<file path="config.mk">
export PLATFORM = asap7
export DESIGN_NAME = ex_mdu
export DESIGN_NICKNAME = d
export VERILOG_FILES = /design/src/rtl/rv32_isa.sv /design/src/rtl/alu.sv /design/src/rtl/mdu_iter.sv /design/src/rtl/ex_mdu.sv
export SDC_FILE = /design/constraint.sdc
export NUM_CORES = 2
export LEC_CHECK = 0
export ABC_AREA = 1
export BUFFER_PORTS_ARGS = -buffer_cell BUFx2_ASAP7_75t_R
export CORE_MARGIN = 2
export CORE_UTILIZATION = 40
export CORNER = BC
export CTS_CLUSTER_DIAMETER = 50
export CTS_CLUSTER_SIZE = 12
export DETAILED_ROUTE_END_ITERATION = 8
export GPL_TIMING_DRIVEN = 1
export MAX_ROUTING_LAYER = M5
export SLEW_MARGIN = 10
export SYNTH_ARGS = -nofsm -noshare
export SYNTH_HDL_FRONTEND = slang
export SYNTH_SLANG_ARGS = --single-unit
</file>
<file path="constraint.sdc">
# times in ps, capacitances in fF
create_clock -name iClk -period 500 [get_ports iClk]
set_clock_uncertainty 20 [all_clocks]
set_input_delay 50 -clock iClk [delete_from_list [all_inputs] [get_ports iClk]]
set_output_delay 50 -clock iClk [all_outputs]
set_load 2 [all_outputs]
</file>
<file path="src/rtl/rv32_isa.sv">
// Shared RV32 ISA definitions for the execute stage.
// Contents:
//   - M-extension func3 encodings (MUL .. REMU)
//   - Base ALU func3 encodings
//   - MDU state enum (IDLE, MUL, DIV, DONE)
//   - Operand forward-select encodings (register, EX result, MEM value)
package rv32_isa;

    // M-extension op select (func3 when the M qualifier is set)
    localparam logic [2:0] F3_MUL    = 3'b000;
    localparam logic [2:0] F3_MULH   = 3'b001;
    localparam logic [2:0] F3_MULHSU = 3'b010;
    localparam logic [2:0] F3_MULHU  = 3'b011;
    localparam logic [2:0] F3_DIV    = 3'b100;
    localparam logic [2:0] F3_DIVU   = 3'b101;
    localparam logic [2:0] F3_REM    = 3'b110;
    localparam logic [2:0] F3_REMU   = 3'b111;

    // Base integer ALU op select
    localparam logic [2:0] F3_ADD  = 3'b000;
    localparam logic [2:0] F3_SLL  = 3'b001;
    localparam logic [2:0] F3_SLT  = 3'b010;
    localparam logic [2:0] F3_SLTU = 3'b011;
    localparam logic [2:0] F3_XOR  = 3'b100;
    localparam logic [2:0] F3_SRL  = 3'b101;
    localparam logic [2:0] F3_OR   = 3'b110;
    localparam logic [2:0] F3_AND  = 3'b111;

    typedef enum logic [1:0] {
        MDU_IDLE = 2'd0,
        MDU_MUL  = 2'd1,
        MDU_DIV  = 2'd2,
        MDU_DONE = 2'd3
    } mdu_state_t;

    // Operand forward select; any other code falls back to the register value
    localparam logic [1:0] FW_REG = 2'd0;
    localparam logic [1:0] FW_EX  = 2'd1;
    localparam logic [1:0] FW_MEM = 2'd2;

endpackage

</file>
<file path="src/rtl/alu.sv">
// Single-cycle RV32I integer ALU (purely combinational).
// Ports:
//   a, b    : operands (XLEN)
//   func3   : op select
//   func7   : op qualifier (bit 5 selects SUB / SRA)
//   imm_en  : B is an immediate (SUB never applies to immediates)
//   result  : XLEN result
module alu #(
    parameter int XLEN = 32
) (
    input  logic [XLEN-1:0] a,
    input  logic [XLEN-1:0] b,
    input  logic [2:0]      func3,
    input  logic [6:0]      func7,
    input  logic            imm_en,
    output logic [XLEN-1:0] result
);
    import rv32_isa::*;

    localparam int SHW = $clog2(XLEN);

    logic [SHW-1:0] shamt;
    logic           alt;
    logic           unused_f7;

    assign shamt     = b[SHW-1:0];
    assign alt       = func7[5];
    assign unused_f7 = ^{func7[6], func7[4:0]};

    always_comb begin
        result = '0;
        case (func3)
            F3_ADD:  result = (alt && !imm_en) ? (a - b) : (a + b);
            F3_SLL:  result = a << shamt;
            F3_SLT:  result = {{(XLEN-1){1'b0}}, ($signed(a) < $signed(b))};
            F3_SLTU: result = {{(XLEN-1){1'b0}}, (a < b)};
            F3_XOR:  result = a ^ b;
            F3_SRL:  result = alt ? XLEN'($signed(a) >>> shamt) : (a >> shamt);
            F3_OR:   result = a | b;
            F3_AND:  result = a & b;
            default: result = '0;
        endcase
    end

endmodule

</file>
<file path="src/rtl/mdu_iter.sv">
// Iterative multiply/divide datapath on operand magnitudes.
// A single 2*XLEN accumulator is shared: {high, low} product for multiply,
// {remainder, quotient} for divide. UNROLL bits are retired per step.
// Ports:
//   clk, rst : clock, asynchronous active-high reset
//   load     : capture operands/op and set up the accumulator
//   step     : retire UNROLL bits
//   func3    : M op select (sampled on load)
//   a, b     : operands (sampled on load)
//   skip     : combinational, the op on a/b/func3 needs no iteration
//              (divide by zero or signed overflow)
//   result   : sign-corrected result of the captured op
module mdu_iter #(
    parameter int XLEN   = 32,
    parameter int UNROLL = 1
) (
    input  logic            clk,
    input  logic            rst,
    input  logic            load,
    input  logic            step,
    input  logic [2:0]      func3,
    input  logic [XLEN-1:0] a,
    input  logic [XLEN-1:0] b,
    output logic            skip,
    output logic [XLEN-1:0] result
);
    import rv32_isa::*;

    localparam logic [XLEN-1:0] MOST_NEG = {1'b1, {(XLEN-1){1'b0}}};

    logic [2*XLEN-1:0] acc_reg, acc_next;
    logic [XLEN-1:0]   opnd_reg;
    logic [2:0]        func3_reg;
    logic              neg_res_reg, neg_rem_reg;

    // Operand decode at load time
    logic            is_div, a_signed, b_signed, neg_a, neg_b, div0, ovf;
    logic [XLEN-1:0] a_mag, b_mag;

    assign is_div   = func3[2];
    assign a_signed = (func3 == F3_MUL) || (func3 == F3_MULH) || (func3 == F3_MULHSU) ||
                      (func3 == F3_DIV) || (func3 == F3_REM);
    assign b_signed = (func3 == F3_MUL) || (func3 == F3_MULH) ||
                      (func3 == F3_DIV) || (func3 == F3_REM);
    assign neg_a    = a_signed && a[XLEN-1];
    assign neg_b    = b_signed && b[XLEN-1];
    assign a_mag    = neg_a ? (~a + 1'b1) : a;
    assign b_mag    = neg_b ? (~b + 1'b1) : b;
    assign div0     = is_div && (b == '0);
    assign ovf      = is_div && !func3[0] && (a == MOST_NEG) && (b == '1);
    assign skip     = div0 || ovf;

    // UNROLL shift-add / restoring-subtract stages chained in one step
    logic [2*XLEN-1:0] acc_v;
    logic [XLEN:0]     sum, shifted, diff;

    always_comb begin
        acc_v   = acc_reg;
        sum     = '0;
        shifted = '0;
        diff    = '0;
        for (int i = 0; i < UNROLL; i++) begin
            if (!func3_reg[2]) begin
                // multiplier bit is acc_v[0]; carry lands in the top bit
                sum   = {1'b0, acc_v[2*XLEN-1:XLEN]} +
                        ({1'b0, opnd_reg} & {(XLEN+1){acc_v[0]}});
                acc_v = {sum, acc_v[XLEN-1:1]};
            end else begin
                shifted = {acc_v[2*XLEN-1:XLEN], acc_v[XLEN-1]};
                diff    = shifted - {1'b0, opnd_reg};
                if (shifted >= {1'b0, opnd_reg})
                    acc_v = {diff[XLEN-1:0], acc_v[XLEN-2:0], 1'b1};
                else
                    acc_v = {shifted[XLEN-1:0], acc_v[XLEN-2:0], 1'b0};
            end
        end
        acc_next = acc_v;
    end

    always_ff @(posedge clk or posedge rst) begin
        if (rst) begin
            acc_reg     <= '0;
            opnd_reg    <= '0;
            func3_reg   <= '0;
            neg_res_reg <= 1'b0;
            neg_rem_reg <= 1'b0;
        end else if (load) begin
            func3_reg <= func3;
            if (div0) begin
                // final answer placed directly: remainder = dividend, quotient = all ones
                acc_reg     <= {a, {XLEN{1'b1}}};
                opnd_reg    <= '0;
                neg_res_reg <= 1'b0;
                neg_rem_reg <= 1'b0;
            end else if (ovf) begin
                acc_reg     <= {{XLEN{1'b0}}, a};
                opnd_reg    <= '0;
                neg_res_reg <= 1'b0;
                neg_rem_reg <= 1'b0;
            end else if (is_div) begin
                acc_reg     <= {{XLEN{1'b0}}, a_mag};
                opnd_reg    <= b_mag;
                neg_res_reg <= neg_a ^ neg_b;
                neg_rem_reg <= neg_a;
            end else begin
                acc_reg     <= {{XLEN{1'b0}}, b_mag};
                opnd_reg    <= a_mag;
                neg_res_reg <= neg_a ^ neg_b;
                neg_rem_reg <= 1'b0;
            end
        end else if (step) begin
            acc_reg <= acc_next;
        end
    end

    // Sign correction and result select
    logic [2*XLEN-1:0] prod;
    logic [XLEN-1:0]   quo, rem;

    assign prod = neg_res_reg ? (~acc_reg + 1'b1) : acc_reg;
    assign quo  = neg_res_reg ? (~acc_reg[XLEN-1:0] + 1'b1) : acc_reg[XLEN-1:0];
    assign rem  = neg_rem_reg ? (~acc_reg[2*XLEN-1:XLEN] + 1'b1) : acc_reg[2*XLEN-1:XLEN];

    always_comb begin
        result = rem;
        case (func3_reg)
            F3_MUL:                       result = prod[XLEN-1:0];
            F3_MULH, F3_MULHSU, F3_MULHU: result = prod[2*XLEN-1:XLEN];
            F3_DIV, F3_DIVU:              result = quo;
            default:                      result = rem;
        endcase
    end

endmodule

</file>
<file path="src/rtl/ex_mdu.sv">
// Execute stage: single-cycle ALU plus an iterative M-extension unit.
// Ports:
//   iClk, iRst           : clock, asynchronous active-high reset
//   iStall               : downstream stall, freezes FSM and output register
//   iValid               : instruction present
//   iFunc3, iFunc7       : op select / qualifier
//   iMdEn, iImmEn        : M-extension op, B from immediate
//   iRs1, iRs2, iImm     : operand values
//   iFwS1Sel, iFwS2Sel   : forward select (0 reg, 1 EX result, 2 MEM value)
//   iFwMe                : MEM-stage forward value
//   iRdAddr              : destination register
//   oValid, oRdAddr,
//   oRdValue             : registered result to MEM
//   oBusy                : upstream stall while an M op is in flight
module ex_mdu #(
    parameter int XLEN   = 32,
    parameter int UNROLL = 1
) (
    input  logic            iClk,
    input  logic            iRst,
    input  logic            iStall,
    input  logic            iValid,
    input  logic [2:0]      iFunc3,
    input  logic [6:0]      iFunc7,
    input  logic            iMdEn,
    input  logic            iImmEn,
    input  logic [XLEN-1:0] iRs1,
    input  logic [XLEN-1:0] iRs2,
    input  logic [XLEN-1:0] iImm,
    input  logic [1:0]      iFwS1Sel,
    input  logic [1:0]      iFwS2Sel,
    input  logic [XLEN-1:0] iFwMe,
    input  logic [4:0]      iRdAddr,
    output logic            oValid,
    output logic [4:0]      oRdAddr,
    output logic [XLEN-1:0] oRdValue,
    output logic            oBusy
);
    import rv32_isa::*;

    localparam int ITER = XLEN / UNROLL;
    localparam int CW   = (ITER > 1) ? $clog2(ITER) : 1;
    localparam logic [CW-1:0] LAST = CW'(ITER - 1);

    mdu_state_t      state_reg;
    logic [CW-1:0]   cnt_reg;
    logic [4:0]      rd_reg;
    logic [XLEN-1:0] op_a, op_b, alu_res, mdu_res;
    logic            mdu_skip, accept, iterating, step;

    // Operand select; the immediate only replaces a non-forwarded B
    always_comb begin
        op_a = iRs1;
        if (iFwS1Sel == FW_MEM)
            op_a = iFwMe;
        else if (iFwS1Sel == FW_EX)
            op_a = oRdValue;

        op_b = iRs2;
        if (iFwS2Sel == FW_MEM)
            op_b = iFwMe;
        else if (iFwS2Sel == FW_EX)
            op_b = oRdValue;
        else if ((iFwS2Sel == FW_REG) && iImmEn)
            op_b = iImm;
    end

    assign accept    = (state_reg == MDU_IDLE) && iValid && iMdEn && !iStall;
    assign iterating = (state_reg == MDU_MUL) || (state_reg == MDU_DIV);
    assign step      = iterating && !iStall;
    // Busy rises in the accept cycle so ID holds the next instruction;
    // a stalled DONE keeps it up until the result can actually be written.
    assign oBusy     = !iRst && (accept || iterating || ((state_reg == MDU_DONE) && iStall));

    alu #(.XLEN(XLEN)) u_alu (
        .a      (op_a),
        .b      (op_b),
        .func3  (iFunc3),
        .func7  (iFunc7),
        .imm_en (iImmEn),
        .result (alu_res)
    );

    mdu_iter #(.XLEN(XLEN), .UNROLL(UNROLL)) u_mdu_iter (
        .clk    (iClk),
        .rst    (iRst),
        .load   (accept),
        .step   (step),
        .func3  (iFunc3),
        .a      (op_a),
        .b      (op_b),
        .skip   (mdu_skip),
        .result (mdu_res)
    );

    always_ff @(posedge iClk or posedge iRst) begin
        if (iRst) begin
            state_reg <= MDU_IDLE;
            cnt_reg   <= '0;
            rd_reg    <= '0;
            oValid    <= 1'b0;
            oRdAddr   <= '0;
            oRdValue  <= '0;
        end else if (!iStall) begin
            case (state_reg)
                MDU_IDLE: begin
                    oValid <= iValid && !iMdEn;
                    if (iValid && !iMdEn) begin
                        oRdValue <= alu_res;
                        oRdAddr  <= iRdAddr;
                    end
                    if (iValid && iMdEn) begin
                        rd_reg  <= iRdAddr;
                        cnt_reg <= '0;
                        if (mdu_skip)
                            state_reg <= MDU_DONE;
                        else if (iFunc3[2])
                            state_reg <= MDU_DIV;
                        else
                            state_reg <= MDU_MUL;
                    end
                end
                MDU_MUL, MDU_DIV: begin
                    oValid <= 1'b0;
                    if (cnt_reg == LAST) begin
                        cnt_reg   <= '0;
                        state_reg <= MDU_DONE;
                    end else begin
                        cnt_reg <= cnt_reg + CW'(1);
                    end
                end
                MDU_DONE: begin
                    oValid    <= 1'b1;
                    oRdValue  <= mdu_res;
                    oRdAddr   <= rd_reg;
                    state_reg <= MDU_IDLE;
                end
                default: state_reg <= MDU_IDLE;
            endcase
        end
    end

endmodule

</file>
==> impl_metrics.ini <==
[outcome]
outcome = complete, no violations

[placement]
dp_hpwl_mm = 14.7
placed_area_sq_um = 506
place_inst = 5090
gp_congestion = 0.809
dp_slack_ps = 25.1
portBuffers = 185

[run]
maxCapViolations = 0

[clock_network]
worstSkewPairLatency_ps = 67
cts_made_buffers = 17
tritoncts = built
numClockSinks = 151
cts-htree-levels = 4
clock_path_buffers = 2
clkTransAtPathRegs_ps = 11
post-cts-setup-buffers = 0
root_buffer = BUFx8

[final_layout]
stdcell_area_sq_um = 515
num-fill-cells = 6646
final_cell_count_no_fill = 5145
area_growth_pct = 6.56
diodes = 0
utilization_pct = 43.0
drive_gt1_share_pct = 22.6
nNetsFinal = 4968
largest_reg_flops = 64

[timing]
fmax_mhz = 2190
setup_slack_ps = 42.7
hold_violations = 0
worst_slew_pin_slew_ps = 274
setup_violations = 0
timing.final.crit_share_pct = 91.5
slew_headroom_pct = 14.3
rsz0062_at_grt = false
maxSlewViolCount = 0
setup_total_negative_slack_ps = 0
fin_crit_ps = 457

[setup_path]
crit_path_start_kind = flip-flop
rr_endpoint = u_mdu_iter.acc_reg[35]
slowest_delay_ps = 45
crit_top_cell = INVx1
required_ps = 530
crit_type = reg2reg
worstPathCellList = INVx1 > NOR2x1 > FAx1 > INVx1 > FAx1 > INVx1 > NOR2x1 > OA21x2 > AND3x1 > OAI21x1 > AOI22x1 > AOI21x1 > OAI21x1 > INVx1 > AO21x1 > NOR2x1 > OAI21x1 > AOI21x1
r2r_start = u_mdu_iter.acc_reg[31]
worstSetupStartpoint = u_mdu_iter.acc_reg[31]
crit_slowest_cell = INVx1
crit_path_end_kind = flip-flop
cp_max_fo = 13
r2r.worst_path.cells = 18
regToRegSetupSlack_ps = 43
crit_arrival_ps = 488

[route]
avgViaCountPerCell = 8.74
wl_m3_mm = 8.35
detail-route-antenna-nets = 0
num_vias = 45000
m4_length_mm = 2.52
wl_m2_mm = 6.50
wire_per_inst_microns = 3.45
drc = 0
drt-initial-drc-count = 977
dr.pass1.iters = 5
routed_wl_mm = 17.7

[die]
dieArea_sq_um = 1500
die-height_microns = 38.8
dieWidth_microns = 38.8
ios = 192
core_sq_um = 1200
fp-row-count = 128
start_util_pct = 40.4

[logic_synthesis]
synthCells = 4560
async_reset_ff_share_pct = 100
netlist_top_cells_count = NAND2x1 (549), NOR2x1 (544), INVx1 (518)
synth_seq_cells = 151
synth_area_sq_um = 484
synth_cell_types = 46
yosys_warnings = 1
synthTopCellsByArea = DFFASRHQNx1 (12%), OAI21x1 (11%), AOI21x1 (10%)
yosysSeqAreaShare_pct = 11.8
synthDominantCellAreaShare_pct = 11.8
synth_area_per_cell_sq_um = 0.106
synth_ff_type = DFFASRHQNx1
synth_top_cell_by_area = DFFASRHQNx1
synthMostInstantiatedCell = NAND2x1

[global_routing]
grt.total_usage_pct = 17.5
grt_pass1_vias = 36300
grt_overflow_total = 0
grt_first_pass_wirelength_mm = 24.5
grt_max_degree = 72

[power]
vdd_drop_max_mv = 6.38
power_per_cell_area_nw_per_um2 = 17900
leakagePower_nw = 298

[hold_path]
hp-class = in2async
cells by family after synthesis:
| family | Yosys count | synth area share (%) |
|---|---|---|
| flops | 151 | 11.8 |
| buf+inv | 777 | 8.77 |
| fa+ha+maj | 24 | 0.711 |
| compound gates | 1720 | 39.7 |
| simple gates | 1677 | 32.1 |
| other cells | 1 | 0.00904 |
| xor+xnor | 210 | 6.96 |
worst max-delay path, delay by kind of cell, from the launching register on:
kind | cells | cell delay [ps]
simple gates | 4 | 64
compound gates | 8 | 146
buf+inv | 4 | 104
fa+ha+maj | 2 | 49
flops | 1 | 44
repair_timing:
action,in CTS,in global routing
endpoints found under the hold margin,33,0
hold buffers,23,0
gates resized for setup,0,0
worst max-delay path by stage:
stage / to / slack, ps / cells past startpoint
after floorplan: oBusy / 4 / 2
after global placement: u_mdu_iter.acc_reg[38] / 30 / 16
after detailed placement: u_mdu_iter.acc_reg[38] / 25 / 16
after CTS: u_mdu_iter.acc_reg[35] / 48 / 18
after global routing: u_mdu_iter.acc_reg[35] / 27 / 18
final: u_mdu_iter.acc_reg[35] / 43 / 18
layout make-up:
type                       instances  area [sq um]  area share, %
clock buffer                      22          6.09           1.18
inverter                         524          23.1           4.48
tie                              151          6.60           1.28
tap                              321          9.36           1.82
sequential                       151          57.2           11.1
clock inverter                    10          1.40          0.272
timing repair buffer             335          27.4           5.32
multi-input combinational       3631           384           74.5
metal layers:
metal	part of all wire (%)	global-route usage, %	up-vias
M1	-	-	15700
M2	37	32.4	25100
M3	47	26.5	3806
M4	14	4.55	318
M5	2.1	2.04	0
M6	0	-	0
M7	0	-	-
layout by cell type, fill, tap and decap left out, types with 9 or more instances in the layout:
master,n
OR4x1,20
DFFASRHQNx1,151
OA21x2,183
AOI221x1,13
AOI211x1,16
OR3x1,17
AO221x1,93
OA211x2,10
AND4x1,32
AO21x1,454
NAND3x1,58
AOI22x1,36
NOR2x1,543
OAI21x1,437
NOR3x1,22
AND3x1,148
INVx1,516
TIEHIx1,151
OR2x2,28
XOR2x2,174
BUFx3,107
AND2x2,233
NAND2x1,546
OA22x2,12
BUFx2,210
MAJx2,20
XNOR2x2,36
AO22x1,21
BUFx6f,20
BUFx16f,16
NAND2x2,9
AOI21x1,416
OAI22x1,22
per-stage QoR:
stage	hold WS [ps]	total power, mW
3_3_place_gp	24.2	8.43
3_5_place_dp	24.5	8.46
6_report	8.09	9.22
5_1_grt	5.47	9.47
4_1_cts	6.51	9.09
2_1_floorplan	21.8	7.49
where the power goes:
part	switching [mW]	total [mW]	leakage, nW	internal [mW]
sequential	0.399	1.18	17.6	0.785
clock	0.246	0.608	6.83	0.362
combinational	4.20	7.43	274	3.23
Power figures use the tool's default switching activity.
